### src/rtl/moving_average_uart_tx.sv
// rtl/moving_average_uart_tx.sv - Buffers filtered samples and sends each one as two UART bytes
//
// Purpose:
//    Takes strobed DATA_IN_LEN-bit samples from the moving-average filter,
//    queues them in a small FIFO and serialises every sample as two bytes:
//       byte A = {1'b1, d[13:7]}   (bit 7 set marks the first byte)
//       byte B = {1'b0, d[6:0]}
//    The sample is zero-extended to 14 bits before the split. A is always
//    sent before B. The line format is 8N1, LSB first, each bit held for
//    CLKS_PER_BIT clocks. A sample is dropped if the FIFO is full, and
//    that drop sets a sticky overflow flag.
//
// Optional feature:
//    MOVING_AVERAGE_UART_PARITY_EN - when defined the frame becomes 8E1.
//    An even-parity bit over the 8 data bits is sent between the last data
//    bit and the stop bit.
//
// Ports:
//    clk           system clock, rising edge
//    rst_n         asynchronous active-low reset
//    data_in       filtered sample, qualified by strobe_in
//    strobe_in     sample-valid; one push per cycle while high
//    clr_overflow  synchronous clear of overflow (a same-cycle drop wins)
//    tx            UART line, idle high, driven from a flop
//    busy          high while a frame is in progress
//    overflow      sticky sample-dropped flag
//    fifo_level    number of samples currently stored

module moving_average_uart_tx #(
   parameter int DATA_IN_LEN  = 10,
   parameter int CLKS_PER_BIT = 16,
   parameter int FIFO_DEPTH   = 4
) (
   input  logic                          clk,
   input  logic                          rst_n,
   input  logic [DATA_IN_LEN-1:0]        data_in,
   input  logic                          strobe_in,
   input  logic                          clr_overflow,
   output logic                          tx,
   output logic                          busy,
   output logic                          overflow,
   output logic [$clog2(FIFO_DEPTH):0]   fifo_level
);

   localparam int AW = $clog2(FIFO_DEPTH);
   localparam int LW = AW + 1;
   localparam int CW = (CLKS_PER_BIT > 1) ? $clog2(CLKS_PER_BIT) : 1;
   localparam logic [CW-1:0] BAUD_LAST  = CW'(CLKS_PER_BIT - 1);
   localparam logic [LW-1:0] FULL_LEVEL = LW'(FIFO_DEPTH);

   typedef enum logic [2:0] {
      S_IDLE,
      S_START,
      S_DATA,
`ifdef MOVING_AVERAGE_UART_PARITY_EN
      S_PARITY,
`endif
      S_STOP
   } state_t;

   // ------------------------------------------------------------------
   // Sample FIFO
   // ------------------------------------------------------------------
   logic [DATA_IN_LEN-1:0] mem [FIFO_DEPTH];
   logic [AW-1:0]          wr_ptr;
   logic [AW-1:0]          rd_ptr;
   logic [LW-1:0]          level;
   logic                   fifo_empty;
   logic                   fifo_full;
   logic                   push;
   logic                   pop;
   logic                   drop;

   // ------------------------------------------------------------------
   // Transmitter state
   // ------------------------------------------------------------------
   state_t        state;
   logic [CW-1:0] baud_cnt;
   logic          baud_done;
   logic [2:0]    bit_cnt;
   logic [7:0]    tx_byte;
   logic [7:0]    byte_b_q;
   logic          byte_sel;
   logic [13:0]   head;
   logic [7:0]    byte_a;
   logic [7:0]    byte_b;

   assign fifo_empty = (level == '0);
   assign fifo_full  = (level == FULL_LEVEL);
   assign fifo_level = level;

   // Zero-extend the head sample to 14 bits, then split it into the two bytes.
   assign head   = 14'(mem[rd_ptr]);
   assign byte_a = {1'b1, head[13:7]};
   assign byte_b = {1'b0, head[6:0]};

   always_comb begin
      baud_done = (baud_cnt == BAUD_LAST);
      pop       = 1'b0;
      if (!fifo_empty) begin
         if (state == S_IDLE) begin
            pop = 1'b1;
         end else if (state == S_STOP && baud_done && byte_sel) begin
            pop = 1'b1;
         end
      end
      // A pop in the same edge frees a slot, so a push into a full FIFO
      // is still accepted in that case.
      push = strobe_in && (!fifo_full || pop);
      drop = strobe_in && fifo_full && !pop;
   end

   // Storage needs no reset; only the pointers decide what is valid.
   always_ff @(posedge clk) begin
      if (push) begin
         mem[wr_ptr] <= data_in;
      end
   end

   always_ff @(posedge clk or negedge rst_n) begin
      if (!rst_n) begin
         wr_ptr <= '0;
         rd_ptr <= '0;
         level  <= '0;
      end else begin
         if (push) begin
            wr_ptr <= wr_ptr + AW'(1);
         end
         if (pop) begin
            rd_ptr <= rd_ptr + AW'(1);
         end
         case ({push, pop})
            2'b10:   level <= level + LW'(1);
            2'b01:   level <= level - LW'(1);
            default: level <= level;
         endcase
      end
   end

   always_ff @(posedge clk or negedge rst_n) begin
      if (!rst_n) begin
         overflow <= 1'b0;
      end else if (drop) begin
         overflow <= 1'b1;
      end else if (clr_overflow) begin
         overflow <= 1'b0;
      end
   end

   // ------------------------------------------------------------------
   // UART framing FSM; tx and busy are registered here.
   // tx_byte is never shifted: bits are picked by bit_cnt so that the
   // whole byte remains available for the parity bit.
   // ------------------------------------------------------------------
   always_ff @(posedge clk or negedge rst_n) begin
      if (!rst_n) begin
         state    <= S_IDLE;
         tx       <= 1'b1;
         busy     <= 1'b0;
         baud_cnt <= '0;
         bit_cnt  <= '0;
         tx_byte  <= '0;
         byte_b_q <= '0;
         byte_sel <= 1'b0;
      end else begin
         case (state)
            S_IDLE: begin
               baud_cnt <= '0;
               if (pop) begin
                  tx_byte  <= byte_a;
                  byte_b_q <= byte_b;
                  byte_sel <= 1'b0;
                  tx       <= 1'b0;
                  busy     <= 1'b1;
                  state    <= S_START;
               end
            end

            S_START: begin
               if (baud_done) begin
                  baud_cnt <= '0;
                  bit_cnt  <= '0;
                  tx       <= tx_byte[0];
                  state    <= S_DATA;
               end else begin
                  baud_cnt <= baud_cnt + CW'(1);
               end
            end

            S_DATA: begin
               if (baud_done) begin
                  baud_cnt <= '0;
                  if (bit_cnt == 3'd7) begin
`ifdef MOVING_AVERAGE_UART_PARITY_EN
                     tx    <= ^tx_byte;
                     state <= S_PARITY;
`else
                     tx    <= 1'b1;
                     state <= S_STOP;
`endif
                  end else begin
                     tx      <= tx_byte[bit_cnt + 3'd1];
                     bit_cnt <= bit_cnt + 3'd1;
                  end
               end else begin
                  baud_cnt <= baud_cnt + CW'(1);
               end
            end

`ifdef MOVING_AVERAGE_UART_PARITY_EN
            S_PARITY: begin
               if (baud_done) begin
                  baud_cnt <= '0;
                  tx       <= 1'b1;
                  state    <= S_STOP;
               end else begin
                  baud_cnt <= baud_cnt + CW'(1);
               end
            end
`endif

            S_STOP: begin
               if (baud_done) begin
                  baud_cnt <= '0;
                  if (!byte_sel) begin
                     // Byte B follows byte A with no idle gap.
                     tx_byte  <= byte_b_q;
                     byte_sel <= 1'b1;
                     tx       <= 1'b0;
                     state    <= S_START;
                  end else if (pop) begin
                     tx_byte  <= byte_a;
                     byte_b_q <= byte_b;
                     byte_sel <= 1'b0;
                     tx       <= 1'b0;
                     state    <= S_START;
                  end else begin
                     tx    <= 1'b1;
                     busy  <= 1'b0;
                     state <= S_IDLE;
                  end
               end else begin
                  baud_cnt <= baud_cnt + CW'(1);
               end
            end

            default: begin
               tx       <= 1'b1;
               busy     <= 1'b0;
               baud_cnt <= '0;
               state    <= S_IDLE;
            end
         endcase
      end
   end

endmodule

### config.mk
export PLATFORM = asap7
export DESIGN_NAME = moving_average_uart_tx
export DESIGN_NICKNAME = d
export VERILOG_FILES = /design/src/rtl/moving_average_uart_tx.sv
export SDC_FILE = /design/constraint.sdc
export NUM_CORES = 1
export LEC_CHECK = 0
export ABC_AREA = 1
export BUFFER_PORTS_ARGS = -buffer_cell BUFx2_ASAP7_75t_R
export CORE_UTILIZATION = 59
export CORNER = WC
export CTS_CLUSTER_SIZE = 25
export DETAILED_ROUTE_END_ITERATION = 8
export PLACE_DENSITY = 0.79
export SYNTH_ARGS = -nofsm -noshare
export SYNTH_HDL_FRONTEND = slang
export SYNTH_SLANG_ARGS = --single-unit
### constraint.sdc
# times in ps, capacitances in fF
create_clock -name clk -period 1275 [get_ports clk]
set_input_delay 318.75 -clock clk [delete_from_list [all_inputs] [get_ports clk]]
set_output_delay 318.75 -clock clk [all_outputs]
set_load 1 [all_outputs]
==> key figures, run 1 <==
Power and ir drop
  • Peak supply drop: between 0.0015 and 0.002 V
  • PD cells: 4420 mW/mm^2
  • Switching fraction of total power: 0.427
  • Comb power frac: 0.498
  • Sw power: approximately 120 uW
  • Int Pwr: 159 uW
  • Share of power burned in registers: 0.399
  • Leak: 578 nW
  • Total Power: 278 uW
  • Clock share of power: 0.103

STA
  • Final setup fails: 0
  • Tmin final: 686 ps
  • RSZ-0062 raised after global routing: no
  • Hold Violations, Final: 0
  • Max Freq: 1460 MHz
  • Worst Skew: 10.4 ps
  • Worst Max-Slew Pin Slew: 250 ps
  • Max-slew violation count: 0
  • Crit share post-route: 0.538
  • Final WS setup: 589 ps
  • Slew headroom: 0.219
  • Min Hold Slack: just over 80 ps
  • Final setup TNS: 0 ps

Logic synthesis
  • Netlist cell types: 29
  • Sequential share of the synthesized area: 0.425
  • Synth Warn #: 1
  • Synth Register Bits: 75
  • Mapped Area: 58.7 sq um
  • Mean Syn Cell Area: 0.130 sq um
  • Synth Instances: 452

Layout
  • Commonest non-fill, non-tap cells in the layout: 93 x OAI21x1, 86 x INVx1, 40 x DFFHQNx1
  • Commonest non-fill, non-tap cell in the layout: OAI21x1
  • Nets: roughly 510
  • P&R area growth vs syn: 7.00%
  • Finished Layout Cells: roughly 570
  • Fin util: 0.651
  • Proportion of layout cells with a drive suffix above 1: 0.139
  • Antenna cell count: 0
  • Filler cells: between 500 and 600
  • Final Instance Area: 62.8 sq um

Floorplan
  • Height of the die: 12.0 um
  • Full die area: 143 sq um
  • Row count: 36
  • Top-level I/O count: 20
  • Core Box Area: slightly below 100 sq um
  • Die W: 12.0 um
  • Starting Density: 0.608

Critical path
  • Setup Crit Path Kind: flip-flop to flip-flop
  • Required time at the worst-slack endpoint: 1347 ps
  • Arr. time, crit path: approximately 760 ps
  • Crit end category: flip-flop
  • FF-to-FF path depth: 9
  • Worst Path Max Fanout: 31
  • CP Launch Type: flip-flop

Hold path
  • HP Class: flip-flop to flip-flop
  • Hold Path Depth: 1

Placement
  • Pre-CTS WS: 608 ps
  • GPL Wtd Cong: 0.529
  • Dpl cells: between 500 and 600
  • Port-buffer cells: 19
  • Area after DPL: 61.6 sq um
  • DP HPWL: 666 um

Route
  • Vias/cell: ~6.5
  • Via count: 3665
  • DRT iter0 DRCs: between 80 and 90
  • DRT Pass-1 Iters: 3
  • Number of remaining DRC errors: 0
  • Post-detailed-route wirelength per cell: 1.65 um
  • Total Wirelength: 939 um
  • DRT antenna net count: 0

Global routing
  • Tot GR Track Use: 0.0838
  • Vias in the first global route: around 3600
  • Total grt overflow: 0
  • First-pass GRT wire length: 1.61 mm
  • Largest net degree at the start of global routing: 36

Clocking
  • CTS-repair resized insts: 0
  • Worst skew pair latency: 98 ps
  • Worst-path clk slew: 56 ps
  • Post-CTS Setup Bufs: 0
  • CTS tree: built
  • Hold buffers post-CTS: 0
  • H-tree Lvls: 3
  • Longest Clk Path Bufs: 2
  • Clk root buf: BUFx2
  • CTS buffer count: 9
  • Sinks on Clock Net: between 70 and 80

Run
  • Max-capacitance violation count: 0

Run status
  • Status: completed
==> registers in the layout, indices dropped and copies added, names as in the netlist <==
register,flops
mem,40
tx_byte,8
byte_b_q,7
baud_cnt,4
bit_cnt,3
fifo_level,3
rd_ptr,2
state,2
wr_ptr,2
busy,1
byte_sel,1
overflow,1
tx,1
==> power groups by stage <==
stage	sequential, mW	clock, mW	combinational [mW]
2_1_floorplan	0.108	0	0.131
3_3_place_gp	0.113	0	0.137
3_5_place_dp	0.113	0	0.139
6_report	0.111	0.0286	0.138
5_1_grt	0.113	0.0304	0.146
4_1_cts	0.111	0.0287	0.139
==> cell families after synthesis <==
kind of cell,count (synthesis),share of synthesized area
AO/OA/AOI/OAI,161,0.300
buffers and inverters,114,0.105
AND/OR/NAND/NOR,96,0.157
flip-flops,75,0.425
XOR/XNOR,5,0.0137
other,1,0.000745
==> cell usage after synthesis, drive strengths merged <==
| master | instances | area share |
|---|---|---|
| XOR2 | 4 | 0.011 |
| INV | 89 | 0.068 |
| DFFASRHQN | 35 | 0.23 |
| NAND3 | 4 | 0.011 |
| BUF | 25 | 0.037 |
| AO32 | 7 | 0.014 |
| NOR3 | 2 | 0.0055 |
| AO21 | 38 | 0.057 |
| OAI22 | 2 | 0.0050 |
| OAI21 | 93 | 0.18 |
| AND4 | 1 | 0.0017 |
| TIEHI | 1 | 0.00074 |
| XNOR2 | 1 | 0.0027 |
| AND3 | 10 | 0.015 |
| AND2 | 12 | 0.019 |
| DFFHQN | 40 | 0.20 |
| NAND2 | 32 | 0.052 |
| OA21 | 9 | 0.016 |
| NOR2 | 21 | 0.032 |
| AOI21 | 12 | 0.024 |
| OR3 | 14 | 0.021 |
==> path summary, 6_finish.rpt <==
| path | start | end | slack, ps |
|---|---|---|---|
| min reg2reg | overflow | overflow | 82 |
| max reg2reg | state[0] | mem[2][8] | 589 |
| min in group asynchronous | rst_n | bit_cnt[1] | 260 |
| min | overflow | overflow | 82 |
| max in group asynchronous | rst_n | tx | 908 |
| max | state[0] | mem[2][8] | 589 |
==> area by class of cell <==
class,instances,area (sq um),share of cell area
multi-input combinational,262,27.6,0.439
sequential,75,24.9,0.397
inverter,89,3.97,0.0631
tap,72,2.10,0.0334
tie,35,1.53,0.0244
timing repair buffer,20,1.46,0.0232
clock buffer,12,1.05,0.0167
clock inverter,3,0.190,0.00302
==> critical path: stages, from the launching register on <==
cell	delay (ps)
DFFASRHQNx1	145
AND2x4	57
AOI21x1	29
INVx2	26
NAND2x2	74
NAND2x2	43
NAND2x2	64
BUFx2	145
OAI21x1	47
OAI21x1	18
==> metal layers <==
layer	GRT usage	up-vias	routed length [um]	part of all wire
M3	0.186	116	502	0.53
M5	0.0245	0	22	0.023
M7	0	-	0	0
M4	0.0177	24	50	0.053
M1	-	1497	-	-
M2	0.177	2028	364	0.39
M6	0	0	0	0
Power figures use the tool's default switching activity.
==> inputs of run 2 (changes only) <==
--- a/config.mk
+++ b/config.mk
@@ -7,7 +7,7 @@
 export LEC_CHECK = 0
 export ABC_AREA = 1
 export BUFFER_PORTS_ARGS = -buffer_cell BUFx2_ASAP7_75t_R
-export CORE_UTILIZATION = 59
+export CORE_UTILIZATION = 56
 export CORNER = WC
 export CTS_CLUSTER_SIZE = 25
 export DETAILED_ROUTE_END_ITERATION = 8
==> constraint.sdc (replaced) <==
# times in ps, capacitances in fF
create_clock -name clk -period 600 [get_ports clk]
set_input_delay 150 -clock clk [delete_from_list [all_inputs] [get_ports clk]]
set_output_delay 150 -clock clk [all_outputs]
set_load 1 [all_outputs]
==> key figures, run 2 (synthesized netlist as in run 1, its figures left out) <==
Critical path
  • Arr. time, crit path: between 600 and 700 ps
  • CP max stage delay: 145 ps
  • Required time at the worst-slack endpoint: about 670 ps
  • CP Launch Type: flip-flop
  • Worst R2R Setup Slack: 55 ps
  • Family with the most delay on the worst path: simple AND/OR/NAND/NOR gates
  • Crit path cell chain: AND2x4 -> AOI21x1 -> INVx2 -> NAND2x2 -> NAND2x2 -> INVx2 -> OR3x1 -> AND2x2
  • Setup Crit Path Kind: flip-flop to flip-flop
  • Worst Path Max Fanout: 11
  • Worst path bufs/invs: 2
  • Worst path slowest cell: DFFASRHQNx1
  • Crit end category: flip-flop

Layout
  • Nets: 515
  • Commonest non-fill, non-tap cells in the layout: 93 x OAI21x1, 86 x INVx1, 40 x DFFHQNx1
  • Antenna cell count: 0
  • Register name with the most flops: mem
  • Commonest non-fill, non-tap cell in the layout: OAI21x1
  • Proportion of layout cells with a drive suffix above 1: 0.156
  • P&R area growth vs syn: 8.74%
  • Top flop regs: mem x40, tx_byte x8, byte_b_q x7
  • Number of flip-flops in the largest register: 40

Floorplan
  • Row count: 37
  • Top-level I/O count: 20
  • Core Box Area: 102 sq um
  • Die W: 12.2 um
  • Full die area: 150 sq um
  • Height of the die: 12.2 um
  • Starting Density: 0.576

Global routing
  • Largest net degree at the start of global routing: 36
  • Total grt overflow: 0
  • Vias in the first global route: between 3000 and 4000
  • Tot GR Track Use: 0.0853
  • First-pass GRT wire length: approximately 1.7 mm

Power and ir drop
  • Peak supply drop: around 0.0037 V
  • Leak: a little under 600 nW
  • PD cells: about 9400 mW/mm^2
  • Total Power: roughly 600 uW

Route
  • DRT antenna net count: 0
  • Via count: 3744
  • DRT iter0 DRCs: slightly below 60
  • DR WL M3: roughly 530 um
  • WL M2: 350 um
  • DRT Pass-1 Iters: 2
  • Vias/cell: ~6.5
  • Total Wirelength: approximately 960 um
  • Post-detailed-route wirelength per cell: 1.66 um
  • M4 WL: 60 um
  • Number of remaining DRC errors: 0

STA
  • RSZ-0062 raised after global routing: no
  • Crit share post-route: 0.908
  • Max Freq: between 1500 and 2000 MHz
  • Worst Skew: 11.1 ps
  • Hold Violations, Final: 0
  • Final setup TNS: 0 ps
  • Final setup fails: 0
  • Slew headroom: 0.250
  • Tmin final: 545 ps
  • Worst Max-Slew Pin Slew: 240 ps
  • Max-slew violation count: 0

Clocking
  • Longest Clk Path Bufs: 2
  • Clk root buf: BUFx2
  • Hold buffers post-CTS: 0
  • Worst skew pair latency: 100 ps
  • CTS tree: built
  • Post-CTS Setup Bufs: 0
  • Sinks on Clock Net: 75
  • H-tree Lvls: 3
  • CTS-repair resized insts: 0
  • Worst-path clk slew: 54 ps
  • CTS buffer count: 9

Run
  • Max-capacitance violation count: 0

Placement
  • DP HPWL: slightly above 700 um
  • Port-buffer cells: 19
  • GPL Wtd Cong: 0.542

Run status
  • Status: completed

Hold path
  • HP Class: input port to flip-flop
==> run 2: cell count changes in the layout (fill, tap and decap cells not counted), sizes merged <==
cell  delta
INV      -1
BUF     +11
==> run 2: through the flow <==
stage	cell area [sq um]	util	worst slack [ps]	cells	hold WS, ps
after floorplan	60.2	-	139	486	78.8
after global placement	62.4	0.612	77.9	564	82.1
after detailed placement	62.4	0.612	68.1	564	82.9
after CTS	63.8	0.626	61.3	580	50.9
after global routing	63.8	0.626	39.8	580	42.5
final	63.8	0.626	55.0	580	52.7
==> run 2: final cells by class <==
class	count	area (sq um)
tap	74	2.16
clock buffer	14	1.28
multi-input combinational	262	27.6
tie	35	1.53
inverter	89	3.97
timing repair buffer	29	2.26
fill	557	38.1
sequential	75	24.9
clock inverter	2	0.117
==> run 2: final timing paths <==
path | start | endpoint | cells past startpoint
max | state[0] | wr_ptr[1] | 8
min | clr_overflow | overflow | 2
max reg2reg | state[0] | wr_ptr[1] | 8
min reg2reg | byte_b_q[0] | byte_b_q[0] | 1
max in group asynchronous | rst_n | tx | 1
min in group asynchronous | rst_n | bit_cnt[2] | 1
==> run 2: power breakdown <==
group	total (mW)	internal [mW]	switching, mW
registers	0.231	0.192	0.0384
logic	0.304	0.127	0.177
clock network	0.0649	0.0263	0.0386
==> run 2: per-layer routing <==
metal,vias to the layer above,global-route usage,share of wire
M1,1516,-,-
M2,2056,0.183,0.36
M3,148,0.186,0.55
M4,24,0.0171,0.062
M5,0,0.0271,0.027
M6,0,0,0
M7,-,0,0
==> run 2: worst register-to-register path: stages, from the launching register on <==
cell	delay [ps]
DFFASRHQNx1	145
AND2x4	58
AOI21x1	29
INVx2	26
NAND2x2	45
NAND2x2	34
INVx2	26
OR3x1	99
AND2x2	61
==> inputs of run 3 (changes only) <==
--- a/config.mk
+++ b/config.mk
@@ -6,7 +6,7 @@
 export NUM_CORES = 1
 export LEC_CHECK = 0
 export ABC_AREA = 1
-export BUFFER_PORTS_ARGS = -buffer_cell BUFx2_ASAP7_75t_R
+export BUFFER_PORTS_ARGS = -buffer_cell BUFx4_ASAP7_75t_R
 export CORE_UTILIZATION = 56
 export CORNER = WC
 export CTS_CLUSTER_SIZE = 25
==> key figures, run 3 (synthesized netlist as in run 1, its figures left out) <==
Critical path
  • Crit end category: flip-flop
  • Setup Crit Path Kind: flip-flop to flip-flop
  • Arr. time, crit path: 605 ps
  • Worst R2R Start: state[0]
  • Worst path bufs/invs: 2
  • Worst R2R Setup Slack: 68 ps
  • CP max stage delay: 145 ps
  • Required time at the worst-slack endpoint: 673 ps
  • Crit path cell chain: AND2x4 -> AOI21x1 -> INVx2 -> NAND2x2 -> NAND2x2 -> INVx2 -> OR3x1 -> AND2x2
  • Reg-to-Reg End: wr_ptr[1]
  • Family with the most delay on the worst path: simple AND/OR/NAND/NOR gates
  • Worst path slowest cell: DFFASRHQNx1
  • Worst Path Max Fanout: 11
  • CP Launch Type: flip-flop
  • FF-to-FF path depth: 8

Floorplan
  • Starting Density: 0.576
  • Height of the die: between 10 and 15 um
  • Full die area: 150 sq um
  • Top-level I/O count: 20
  • Row count: 37
  • Core Box Area: approximately 100 sq um
  • Die W: 12.2 um

STA
  • Final setup fails: 0
  • Final setup TNS: 0 ps
  • RSZ-0062 raised after global routing: no
  • Max Freq: 1880 MHz
  • Worst Max-Slew Pin Slew: 242 ps
  • Slew headroom: 0.243
  • Crit share post-route: 0.886
  • Worst Skew: 11.2 ps
  • Min Hold Slack: approximately 55 ps
  • Tmin final: 532 ps
  • Max-slew violation count: 0
  • Hold Violations, Final: 0

Route
  • Vias/cell: roughly 6.5
  • Via count: about 3800
  • Number of remaining DRC errors: 0
  • Total Wirelength: 954 um
  • Post-detailed-route wirelength per cell: ~1.6 um
  • DRT antenna net count: 0
  • DRT Pass-1 Iters: 2
  • DRT iter0 DRCs: 66

Run
  • Max-capacitance violation count: 0

Layout
  • Nets: about 520
  • Filler cells: 556
  • Commonest non-fill, non-tap cell in the layout: OAI21x1
  • Commonest non-fill, non-tap cells in the layout: 93 x OAI21x1, 85 x INVx1, 40 x DFFHQNx1
  • Register name with the most flops: mem
  • Top flop regs: mem x40, tx_byte x8, byte_b_q x7
  • P&R area growth vs syn: 11.8%
  • Antenna cell count: 0
  • Area of the multi-input gates: 27.6 sq um
  • Number of flip-flops in the largest register: 40
  • Proportion of layout cells with a drive suffix above 1: 0.158
  • Register Area: between 20 and 25 sq um

Hold path
  • Hold endpoint: overflow
  • HP Class: input port to flip-flop
  • Hold Path Depth: 2
  • Hold Crit Start: clr_overflow

Global routing
  • Tot GR Track Use: 0.0837
  • Largest net degree at the start of global routing: 36
  • First-pass GRT wire length: between 1.5 and 2 mm
  • Vias in the first global route: 3649
  • Total grt overflow: 0

Clocking
  • Sinks on Clock Net: 75
  • Clk root buf: BUFx2
  • Worst-path clk slew: 64 ps
  • Longest Clk Path Bufs: 2
  • CTS-repair resized insts: 0
  • Worst skew pair latency: ~100 ps
  • Post-CTS Setup Bufs: 0
  • Hold buffers post-CTS: 0
  • CTS buffer count: 9
  • H-tree Lvls: 3
  • CTS tree: built

Placement
  • DP HPWL: 705 um
  • Port-buffer cells: 19
  • GPL Wtd Cong: about 0.54

Run status
  • Status: completed

Power and ir drop
  • Total Power: 649 uW
  • Leak: ~640 nW
  • Peak supply drop: 0.00449 V
  • PD cells: 9880 mW/mm^2
## run 3: metrics by stage
step | cell area [sq um] | setup WS [ps] | utilization | std cells
3_3_place_gp | 63.0 | 88.4 | 0.618 | 564
4_1_cts | 65.7 | 70.6 | 0.644 | 580
3_5_place_dp | 63.0 | 76.7 | 0.618 | 564
6_report | 65.7 | 68.3 | 0.644 | 580
2_1_floorplan | 60.2 | 139 | - | 486
5_1_grt | 65.7 | 50.8 | 0.644 | 580
## run 3: worst max path at each step
stage / startpoint / to / slack (ps) / cells after the start
after global placement: state[0] / wr_ptr[1] / 88 / 8
after CTS: state[0] / wr_ptr[1] / 71 / 8
final: state[0] / wr_ptr[1] / 68 / 8
after detailed placement: state[0] / wr_ptr[1] / 77 / 8
after global routing: state[0] / wr_ptr[1] / 51 / 8
after floorplan: state[0] / mem[2][0] / 139 / 9
## run 3: routing by layer
metal  wire (um)  vias to the layer above  share of wire  global-route usage
M1             -                     1516              -                   -
M2           367                     2088           0.38               0.186
M3           506                      155           0.53               0.180
M4            59                       23          0.062              0.0155
M5            21                        0          0.022              0.0238
M6             0                        0              0                   0
M7             0                        -              0                   0
## run 3: report_power, final
group | switching (mW) | internal, mW | total (mW)
logic | 0.179 | 0.130 | 0.310
registers | 0.0363 | 0.192 | 0.228
clock network | 0.0430 | 0.0676 | 0.111
total | 0.258 | 0.390 | 0.649
## run 3: area by class of cell
type / instances / area share
clock inverters: 2 / 0.00222
inverters: 89 / 0.0604
repair buffers: 29 / 0.0429
multi-input cells: 262 / 0.420
clock buffers: 14 / 0.0384
tie cells: 35 / 0.0233
flip-flops and latches: 75 / 0.380
well taps: 74 / 0.0329
